[config.mk]
export PLATFORM = asap7
export DESIGN_NAME = instr_fetch_unit
export DESIGN_NICKNAME = d
export VERILOG_FILES = /design/src/rtl/instr_fetch_unit.sv
export SDC_FILE = /design/constraint.sdc
export NUM_CORES = 1
export LEC_CHECK = 0
export BUFFER_PORTS_ARGS = -buffer_cell BUFx2_ASAP7_75t_R
export CORE_MARGIN = 1
export CORE_UTILIZATION = 58
export CORNER = TC
export DETAILED_ROUTE_END_ITERATION = 6
export PLACE_DENSITY = 0.88
export SLEW_MARGIN = 15
export SYNTH_ARGS = -nofsm -noshare
export SYNTH_HDL_FRONTEND = slang
export SYNTH_SLANG_ARGS = --single-unit
[constraint.sdc]
# times in ps, capacitances in fF
create_clock -name clk -period 810 [get_ports clk]
set_input_delay 162 -clock clk [delete_from_list [all_inputs] [get_ports clk]]
set_output_delay 162 -clock clk [all_outputs]
set_load 2 [all_outputs]
[src/rtl/instr_fetch_unit.sv]
// Instruction fetch unit: PC register with jal/jmp/branch/increment update,
// a four-state fetch sequencer (IDLE, REQ, WAIT, CAPTURE) that reads one
// 16-bit instruction word from memory, and instruction field slices.
// Optional feature macro: IFU_FETCH_CNT_EN adds a saturating completed-fetch
// counter on fetch_count; without it fetch_count is tied to zero.
// Sign extension of branch_disp assumes ADDR_W >= 8.
module instr_fetch_unit #(
    parameter int unsigned          ADDR_W   = 16,
    parameter logic [ADDR_W-1:0]    RESET_PC = '0
) (
    input  logic                clk,
    input  logic                reset,
    input  logic                fetch_start,
    input  logic                pc_en,
    input  logic                branch_en,
    input  logic                jmp_en,
    input  logic                jal_en,
    input  logic [7:0]          branch_disp,
    input  logic [ADDR_W-1:0]   jump_target,
    output logic [ADDR_W-1:0]   mem_addr,
    output logic                mem_rd,
    input  logic [15:0]         mem_rdata,
    output logic [15:0]         instr,
    output logic                instr_valid,
    output logic [3:0]          opCode1,
    output logic [3:0]          cond_rdest,
    output logic [3:0]          opCode2,
    output logic [3:0]          rsrc_shamt,
    output logic [7:0]          imm8,
    output logic [ADDR_W-1:0]   pc,
    output logic [ADDR_W-1:0]   link_addr,
    output logic                busy,
    output logic                pc_conflict,
    output logic [15:0]         fetch_count
);

    typedef enum logic [1:0] {
        IDLE    = 2'd0,
        REQ     = 2'd1,
        WAIT    = 2'd2,
        CAPTURE = 2'd3
    } state_t;

    state_t              state;
    logic [ADDR_W-1:0]   fetch_addr;
    logic [ADDR_W-1:0]   pc_inc;
    logic [ADDR_W-1:0]   disp_ext;
    logic [ADDR_W-1:0]   pc_next;

    // Fetch sequencer; data is valid in WAIT, so it is captured on entry to CAPTURE
    always_ff @(posedge clk) begin
        if (!reset) begin
            state       <= IDLE;
            fetch_addr  <= RESET_PC;
            instr       <= '0;
            instr_valid <= 1'b0;
        end else begin
            instr_valid <= 1'b0;
            case (state)
                IDLE: begin
                    if (fetch_start) begin
                        state      <= REQ;
                        fetch_addr <= pc;
                    end
                end
                REQ:  state <= WAIT;
                WAIT: begin
                    state       <= CAPTURE;
                    instr       <= mem_rdata;
                    instr_valid <= 1'b1;
                end
                CAPTURE: state <= IDLE;
                default: state <= IDLE;
            endcase
        end
    end

    // Next-PC selection, priority jal > jmp > branch > increment, modulo 2^ADDR_W
    always_comb begin
        pc_inc   = pc + ADDR_W'(1);
        disp_ext = ADDR_W'($signed(branch_disp));
        pc_next  = pc_inc;
        if (jal_en || jmp_en) begin
            pc_next = jump_target;
        end else if (branch_en) begin
            pc_next = pc + disp_ext;
        end
    end

    // PC, link register and sticky conflict flag; updates only while idle
    always_ff @(posedge clk) begin
        if (!reset) begin
            pc          <= RESET_PC;
            link_addr   <= '0;
            pc_conflict <= 1'b0;
        end else if (pc_en) begin
            if (state == IDLE) begin
                pc <= pc_next;
                if (jal_en) begin
                    link_addr <= pc_inc;
                end
            end else begin
                pc_conflict <= 1'b1;
            end
        end
    end

`ifdef IFU_FETCH_CNT_EN
    logic [15:0] fetch_cnt;

    // Saturating count of completed fetches, bumped on entry to CAPTURE
    always_ff @(posedge clk) begin
        if (!reset) begin
            fetch_cnt <= '0;
        end else if (state == WAIT && fetch_cnt != 16'hFFFF) begin
            fetch_cnt <= fetch_cnt + 16'd1;
        end
    end

    assign fetch_count = fetch_cnt;
`else
    assign fetch_count = 16'h0000;
`endif

    assign mem_addr   = fetch_addr;
    assign mem_rd     = (state == REQ);
    assign busy       = (state != IDLE);

    assign opCode1    = instr[15:12];
    assign cond_rdest = instr[11:8];
    assign opCode2    = instr[7:4];
    assign rsrc_shamt = instr[3:0];
    assign imm8       = instr[7:0];

endmodule

Yosys cells after proc, flatten, opt, wreduce, memory -nomap -nowiden
Index checks and enable logic that the tools add are counted.

storage, ports and cells
  bits in registers = 68
  input bits = 47
  logic and storage cells = 26

operators by class
  $add $sub $neg = 2
  eq/ne operators = 4
  multiplexer cells = 5
  bitwise operators = 1
  reductions and logical operators = 7

operators with widths
  kind                   number
  $mux 16                2
  $add 16x1->16 const B  1
  $add 16x16->16         1
  $pmux 2 s4             1
  $reduce_and 2->1       3
  $eq 2x2->1 const B     2
  $reduce_and 3->1       1
  $eq 2x1->1 const B     1
  $logic_not 2->1        1
  $mux 2                 1
  $ne 2x2->1 const B     1
  $reduce_bool 2->1      1
  $logic_or 1x1->1       1
  $mux 1                 1
  $not 1->1              1

Depth between registers and ports, before layout
Gate-level depths: netlist (run 1).

  depth in word-level cells = 3
  mapped depth = 11
  depth with buffers taken out = 10

Worst setup path before layout (run 1)
No wires, ideal clock.

  path kind = input to register
  from = in branch_disp[0]
  to = reg pc[14]
  library setup time = 20.6 ps
  arrival = 415.5 ps
  required time = 789.4 ps
  slack = 373.9 ps
  stages = 9
  cell sequence = AND2x2 FAx1 INVx1 OA211x2 OA31x2 OA211x2 AO32x1 NAND2x1 AND4x1

on the way
  cells in the longest elaborated chain, start to end = 3

ends and longest elaborated chain
  item                    RTL line  source
  start: declaration      18        input logic [7:0] branch_disp,
  $add 16x16->16          86        pc_next = pc + disp_ext;
  $mux 16                 85        end else if (branch_en) begin
  $mux 16                 83        if (jal_en || jmp_en) begin
  end signal: assignment  98        pc <= pc_next;
  end: declaration        30        output logic [ADDR_W-1:0] pc,

No other way between the ends.
A chain may end at the register's enable or synchronous reset.

Worst setup path after layout (run 1)
  from = reg state[1]
  to = out mem_rd

on the way
  cells in the longest elaborated chain, start to end = 1

ends and longest elaborated chain
  item                      RTL line  source
  start: declaration        44        state_t state;
  start signal: assignment  53        state <= IDLE;
  start signal: assignment  62        state <= REQ;
  start signal: assignment  66        REQ: state <= WAIT;
  $eq 2x1->1                126       assign mem_rd = (state == REQ);
  end: declaration          21        output logic mem_rd,

No other way between the ends.

==> results of run 1 <==
[where the power goes]
part / internal [W] / switching [W] / leakage [nW] / total [W]
registers: 0.000111 / 0.0000104 / 15.2 / 0.000122
logic: 0.0000490 / 0.0000496 / 50.6 / 0.0000986
clock network: 0.0000286 / 0.0000366 / 1.76 / 0.0000652
total: 0.000189 / 0.0000966 / 67.6 / 0.000286
[area by class of cell]
cell class | instances | share of cell area
tie cells | 16 | 0.009098
inverters | 84 | 0.04776
clock buffers | 13 | 0.01687
clock inverters | 3 | 0.003222
flip-flops and latches | 68 | 0.2578
repair buffers | 140 | 0.1346
well taps | 78 | 0.02957
multi-input cells | 355 | 0.5011
[per-layer routing]
metal	part of all wire	wire length, µm	global-route usage	vias up
M7	0	0	0	-
M6	0	0	0	0
M5	0.057	91	0.04865	0
M4	0.13	202	0.03214	124
M3	0.48	767	0.2266	527
M2	0.34	535	0.2507	2893
M1	-	-	-	2131
[registers in the layout, summed over array words and instances (netlist names)]
register / cells
instr: 16
link_addr: 16
mem_addr: 16
pc: 16
state: 2
instr_valid: 1
pc_conflict: 1
[kinds of logic (layout without fill, tap and decap cells)]
| kind of cell | Yosys count | after routing | synth area share |
|---|---|---|---|
| AO/OA/AOI/OAI | 161 | 161 | 0.2704 |
| XOR/XNOR | 30 | 30 | 0.07041 |
| adder cells (fa/ha/maj) | 1 | 1 | 0.002978 |
| buffers and inverters | 172 | 240 | 0.1476 |
| flip-flops | 68 | 68 | 0.2893 |
| other | 1 | 16 | 0.0006382 |
| AND/OR/NAND/NOR | 163 | 163 | 0.2187 |
[per-stage QoR]
step                        util  instances
after floorplan                -        611
after global placement    0.6603        739
after detailed placement  0.6603        739
after CTS                 0.6738        755
after global routing      0.6764        757
final                     0.6764        757
[worst min-delay path by stage]
stage / from / to / slack (ps) / depth (start not counted)
after global placement: link_addr[9] / link_addr[9] / 69 / 2
after global routing: link_addr[9] / link_addr[9] / 72 / 2
after floorplan: link_addr[9] / link_addr[9] / 67 / 2
after CTS: link_addr[9] / link_addr[9] / 71 / 2
final: link_addr[9] / link_addr[9] / 71 / 2
after detailed placement: link_addr[9] / link_addr[9] / 71 / 2
[critical path: cells and delay by family, from the launching register on]
| kind | cells | cell delay (ps) |
|---|---|---|
| flip-flops | 1 | 65 |
| AND/OR/NAND/NOR | 1 | 35 |
| buffers and inverters | 2 | 105 |
[layout by cell type (no fill, tap or decap), types with 18 or more instances in the layout]
cell type,n
AND2x2,24
AND3x1,24
AO21x1,48
BUFx2,140
DFFHQNx1,68
INVx1,84
NAND2x1,38
OA211x2,62
OR3x1,18
XNOR2x2,25
==> metrics.txt, run 1 <==
status=complete, no violations; H-tree levels=3; Worst-path clk slew=between 20 and 25 ps; nets@finish=approximately 720; final worst slack=between 300 and 400 ps; Slew headroom=0.3016; Yosys reg bits=68; hold slack=between 70 and 80 ps; Worst EP arrival=about 270 ps; total grt overflow=0; crit path capture type=primary output; CTS tree=built; Multi-input gate area=38.55 µm²; Ports=about 160; pre-CTS WS=338.0 ps; DR vias=~5700; Setup crit start=state[1]; syn avg cell area=around 0.12 µm²; unrepaired setup endpoints after global routing=false; worst reg2reg endpoint=link_addr[12]; global-route wire length before repair=2471 µm; Setup CP Type=reg -> out; Max Buffers Root-to-Sink=2; Post-synth top flop=DFFHQNx1; gp weighted congestion=0.5989; PD cells=between 3000 and 4000 nW/µm²; Slew @ Worst Pin=223.5 ps; worst hold path type=reg -> reg; Sequential Area=around 20 µm²; CP cell instances=INVx1 -> NOR2x1 -> BUFx2; Area contributors post-synth=DFFHQNx1, OA211x2, BUFx2; DRT iter0 DRCs=156; die area=around 170 µm²; RR Startpoint=state[0]; core area=roughly 110 µm²; share of layout cells above drive strength 1=0.4462; Final Skew=4.987 ps; crit path launch type=flop; Placement Cell Area=about 75 µm²; Cell Area, Synth=roughly 69 µm²; CTS resizes=0; Diodes inserted=0; Tcrit/Tclk final=0.5333; Cell variety after synth=35; antenna viol nets, final=0; worst setup path endpoint=mem_rd; Post-synth top cells=BUFx2, INVx1, DFFHQNx1; CP Data Required Time=around 650 ps; maxcap violations=0; Cells after Synth=between 500 and 600; count leader, synth=BUFx2; Worst VDD drop=0.001601 V; Synth area leader=DFFHQNx1; final setup TNS=0 ps; row cnt=39; hpwl dp=approximately 1200 µm; IO buf count=~140; CTS sink cnt=68; Yosys top cell area share=0.2893; R2R setup slack=roughly 400 ps; Root Buffer=BUFx4; Peak Freq=2.315 GHz; R2R depth=5; Layout area overhead=12.23%; slowest stage delay, CP=73 ps; final count of pins violating max slew=0; CTS buffer count=9; Leak Pwr=slightly below 70 nW; Final Cell Area=76.92 µm²; Clock Latency Late Sink=63 ps; Setup Buffers After CTS=0; sequential share of the synthesized area=0.2893; Die H=12.87 µm; TritonRoute pass-1 iters=4; WL/cell=roughly 2.1 µm; Starting Density=0.6027; hold bufs inserted after CTS=0; Tmin final=between 400 and 500 ps; Tot Pwr=roughly 0.00029 W; DRC=0; Setup violations, final=0; Worst Path Max Fanout=20; drt total wl=between 1500 and 2000 µm; ys async rst share=0; Slowest-stage cell, CP=INVx1; pin count of the biggest net entering global routing=between 70 and 80; Die W=between 10 and 15 µm; drt via density=between 7 and 8; fill count=640; Hold Vio Cnt, Final=0; GRT Overall Usage=0.1141; synth warn=1; vias in the first global route=roughly 5300
Power figures use the tool's default switching activity.
==> inputs of run 2 (changes only) <==
Settings changed: ABC_AREA from default to 1, CORE_UTILIZATION 58 to 55, PLACE_DENSITY 0.88 to 0.83.
Clock period 810 ps to 447 ps, I/O delays scaled along.
==> run 2 against run 1 <==
  * Combinational power rose by 120%
  * Highest routed layer unchanged
  * Largest cell class unchanged
  * Cell count rose by 9.1%
  * Worst setup slack got worse by 280 ps
==> metrics.txt, run 2 <==
Cell Area, Synth=roughly 76 µm²; Post-synth top cells=INVx1, DFFHQNx1, OA21x2; IO buf count=around 140; TritonRoute pass-1 iters=4; Peak Freq=~2.8 GHz; commonest non-fill, non-tap cell in the layout=BUFx2; unrepaired setup endpoints after global routing=false; Compound-Gate Fraction of Synth Area=0.3016; Worst-path clk slew=approximately 22 ps; CTS tree=built; wl on M2=~600 µm; Setup CP Type=reg -> reg; die area=189.7 µm²; Yosys top cell area share=0.2601; Ports=155; vias in the first global route=between 5000 and 6000; CP dominant cell by count=NAND2x1; ys async rst share=0; Worst VDD drop=approximately 0.0021 V; placed cells=810; Root Buffer=BUFx4; Slew @ Worst Pin=165.0 ps; pin count of the biggest net entering global routing=49; Worst Path Max Fanout=5; final worst slack=slightly above 90 ps; final setup TNS=0 ps; DR vias=between 5000 and 6000; pre-CTS WS=between 70 and 80 ps; status=complete, no violations; hpwl dp=approximately 1300 µm; sequential share of the synthesized area=0.2601; Post-synth top flop=DFFHQNx1; crit path capture type=flop; count leader, synth=INVx1; Starting Density=0.5603; simple-gate share of the synthesized area=0.1857; GRT Overall Usage=0.1010; hold bufs inserted after CTS=0; hold slack=49.24 ps; row cnt=43; antenna viol nets, final=0; Setup Buffers After CTS=0; Layout area overhead=11.59%; Synth area leader=DFFHQNx1; Tcrit/Tclk final=0.7918; Die W=13.77 µm; worst hold path type=in -> reg; Cell variety after synth=35; CP cell instances=INVx2 -> NAND2x1 -> INVx1 -> FAx1 -> INVx1 -> NAND3x1 -> NAND2x1 -> AO21x1 -> AND2x2 -> OAI21x1 -> NAND2x1 -> AOI21x1; total grt overflow=0; H-tree levels=3; Final Skew=~3.6 ps; CP Data Required Time=497 ps; nets@finish=783; CTS resizes=0; post-synthesis xor/xnor area fraction=0.09927; drt total wl=about 1600 µm; Diodes inserted=0; CTS sink cnt=just under 70; Area contributors post-synth=DFFHQNx1, AOI21x1, OA21x2; Die H=around 14 µm; WL/cell=about 1.9 µm; PD cells=6604 nW/µm²; M4 routed wirelength=160 µm; WL M3=729 µm; crit path launch type=flop; Tmin final=about 350 ps; CTS buffer count=9; Slew headroom=0.4843; gp weighted congestion=a little under 0.6; Slowest-stage cell, CP=DFFHQNx1; Leak Pwr=~73 nW; Setup violations, final=0; synth warn=1; final count of pins violating max slew=0; Post-Layout Cell Count=approximately 830; core area=around 140 µm²; share of layout cells above drive strength 1=0.4311; Max Buffers Root-to-Sink=2; most frequent cells in the layout=BUFx2, INVx1, DFFHQNx1; slowest stage delay, CP=just over 80 ps; DRT iter0 DRCs=63; Hold Vio Cnt, Final=0; Tot Pwr=between 0.0005 and 0.0006 W; drt via density=6.600; DRC=0; Yosys reg bits=68; Worst EP arrival=about 400 ps; Cells after Synth=around 640; syn avg cell area=between 0.1 and 0.15 µm²; maxcap violations=0; main combinational cell family by area after synthesis=compound AO/OA/AOI/OAI gates; Clock Latency Late Sink=between 60 and 70 ps; Adder-Cell Fraction of Synth Area=0.002678; global-route wire length before repair=~2500 µm
==> run 2: cell count changes after synthesis, moves of 19 or more <==
cell	delta
AOI21x1	+55
BUFx2	-27
NOR2x1	+21
OA211x2	-45
OA21x2	+55
OAI21x1	+24
XNOR2x2	-19
XOR2x2	+23
==> run 2: critical path, delay by kind of cell, from the launching register on <==
| kind | cells | cell delay, ps |
|---|---|---|
| DFF | 1 | 81 |
| AOI/OAI and AO/OA | 3 | 57 |
| buffers and inverters | 3 | 65 |
| and+or+nand+nor | 5 | 114 |
| adders and majority gates | 1 | 22 |
==> run 2: where the power goes <==
group	total [W]	switching, W	internal, W	leakage [nW]
clock network	0.000125	0.0000611	0.0000641	2.00
logic	0.000215	0.000122	0.0000930	55.4
registers	0.000221	0.0000187	0.000202	15.3
total	0.000562	0.000202	0.000360	72.6
==> run 2: final cells by class <==
cell class	count	area (µm²)
clock buffer	16	1.691
fill	734	50.99
inverter	104	4.913
multi-input combinational	393	44.92
sequential	68	19.83
tap	86	2.508
tie	16	0.6998
timing repair buffer	143	10.50
==> run 2: final timing paths <==
| path | startpoint | slack, ps | to | depth (start not counted) |
|---|---|---|---|---|
| min reg2reg | link_addr[14] | 59 | link_addr[14] | 1 |
| min | jump_target[11] | 49 | pc[11] | 3 |
| max | pc[0] | 93 | pc[8] | 12 |
| max reg2reg | pc[0] | 93 | pc[8] | 12 |
==> run 2: logic make-up after synthesis <==
family	after synthesis
buffers and inverters	182
XOR/XNOR	46
AND/OR/NAND/NOR	134
other	1
AO/OA/AOI/OAI	212
flip-flops	68
adder cells (fa/ha/maj)	1
==> run 2: through the flow <==
step                instance area (µm²)  utilization
floorplan                         76.88            -
global placement                  83.37       0.6128
detailed placement                83.37       0.6128
CTS                               85.06       0.6252
global route                      85.06       0.6252
finish                            85.06       0.6252
==> run 2: layer usage <==
layer | share of wire | vias up | global-route usage
M1 | - | 2149 | -
M2 | 0.38 | 2876 | 0.2322
M3 | 0.47 | 358 | 0.1995
M4 | 0.10 | 69 | 0.02320
M5 | 0.042 | 0 | 0.03761
M6 | 0 | 0 | 0
M7 | 0 | - | 0
==> inputs of run 3 (changes only) <==
Clock period 447 ps to 330 ps, I/O delays scaled along.
==> run 3 against run 2 <==
  * Count of clock-buffer cells in the layout is 1 lower
  * Critical path type unchanged
  * First-iteration DRC count is 25% higher
  * Critical endpoint unchanged
  * Global-route usage is 0.25 points higher
  * Die area stayed put
  * Clock skew is 1.0 ps higher
  * Final area is 2.2% higher
  * Power is 38% higher
  * Highest routed layer unchanged
  * Largest cell class unchanged
==> metrics.txt, run 3 (synthesis gave the netlist of run 2 again) <==
final count of pins violating max slew=0; DR vias=roughly 5600; Worst VDD drop=about 0.0031 V; Slew headroom=0.4766; maxcap violations=0; Max Buffers Root-to-Sink=2; nets@finish=803; hold bufs inserted after CTS=0; drt total wl=about 1600 µm; Setup CP Type=reg -> reg; DRT iter0 DRCs=slightly below 80; crit path launch type=flop; hold slack=around 24 ps; TritonRoute pass-1 iters=3; gp weighted congestion=0.5756; Die H=between 10 and 15 µm; final setup TNS=0 ps; drt via density=about 6.6; IO buf count=about 140; Die W=13.77 µm; worst hold path type=in -> reg; CTS tree=built; global-route wire length before repair=approximately 2600 µm; H-tree levels=3; hpwl dp=1327 µm; total grt overflow=0; Tcrit/Tclk final=0.9305; Final Skew=4.686 ps; CTS sink cnt=68; Hold Vio Cnt, Final=0; Tmin final=around 310 ps; antenna viol nets, final=0; Worst Path Max Fanout=4; Setup Buffers After CTS=0; commonest non-fill, non-tap cell in the layout=BUFx2; WL/cell=around 1.9 µm; Slew @ Worst Pin=167.5 ps; status=complete, no violations; Worst-path clk slew=roughly 22 ps; CTS buffer count=9; GRT Overall Usage=0.1035; Worst EP arrival=~360 ps; Setup violations, final=0; Diodes inserted=0; Layout area overhead=14.00%; Ports=approximately 160; CP Data Required Time=about 380 ps; vias in the first global route=around 5300; most frequent cells in the layout=BUFx2, INVx1, DFFHQNx1; Root Buffer=BUFx4; Peak Freq=between 3 and 4 GHz; row cnt=43; CTS resizes=0; Leak Pwr=~76 nW; Clock Latency Late Sink=63 ps; DRC=0; unrepaired setup endpoints after global routing=false; pin count of the biggest net entering global routing=49; Starting Density=0.5603; die area=189.7 µm²; share of layout cells above drive strength 1=0.4466; PD cells=about 9000 nW/µm²; core area=roughly 140 µm²; crit path capture type=flop
[run 3: cell count changes in the layout (fill, tap and decap cells not counted)]
cell,delta
BUFx10,+1
BUFx3,+19
BUFx4f,-1
DFFHQNx2,+1
BUFx2,-1
DFFHQNx1,-1
BUFx6f,+1
[run 3: layout make-up]
| class | count | area, µm² |
|---|---|---|
| Sequential cell | 68 | 19.84 |
| Timing Repair Buffer | 163 | 12.31 |
| Multi-Input combinational cell | 393 | 44.92 |
| Tap cell | 86 | 2.508 |
| Fill cell | 734 | 49.15 |
| Inverter | 104 | 4.913 |
| Tie cell | 16 | 0.6998 |
| Clock buffer | 15 | 1.706 |
[run 3: critical path, cell delays in order (launching register included)]
cell and delay [ps]:
DFFHQNx2 61, INVx2 16, NAND2x1 17, INVx1 14, FAx1 22, INVx1 19, NAND3x1 27, NAND2x1 25
AO21x1 32, AND2x2 22, OAI21x1 13, NAND2x1 12, AOI21x1 12
[run 3: path summary, 6_finish.rpt]
kind                                      start  slack [ps]       endpoint  cells after the start
worst max register to register            pc[0]          23          pc[8]                     12
worst max-delay path                      pc[0]          23          pc[8]                     12
worst min register to register    link_addr[14]          60  link_addr[14]                      1
worst min-delay path            jump_target[11]          24         pc[11]                      3
[run 3: where the power goes]
| group | switching (W) | internal [W] | total (W) | leakage (nW) |
|---|---|---|---|---|
| registers | 0.0000187 | 0.000274 | 0.000293 | 15.3 |
| logic | 0.000174 | 0.000133 | 0.000308 | 58.3 |
| clock network | 0.0000822 | 0.0000910 | 0.000173 | 2.10 |
[run 3: metrics by stage]
stage,total power [W],std cells,instance area [µm²],utilization,setup slack [ps]
6_report,0.0007740,845,86.90,0.6387,22.92
2_1_floorplan,0.0005578,659,76.89,-,6.848
5_1_grt,0.0008006,845,86.90,0.6387,8.399
4_1_cts,0.0007766,845,86.90,0.6387,23.05
3_3_place_gp,0.0006065,830,85.19,0.6262,14.77
3_5_place_dp,0.0006106,830,85.19,0.6262,7.502
[run 3: per-layer routing]
| metal | vias to the layer above | routed length (µm) | track usage | part of all wire |
|---|---|---|---|---|
| M1 | 2187 | - | - | - |
| M2 | 2955 | 610 | 0.2426 | 0.38 |
| M3 | 382 | 733 | 0.1967 | 0.46 |
| M4 | 73 | 184 | 0.03169 | 0.12 |
| M5 | 0 | 64 | 0.03567 | 0.040 |
| M6 | 0 | 0 | 0 | 0 |
| M7 | - | 0 | 0 | 0 |
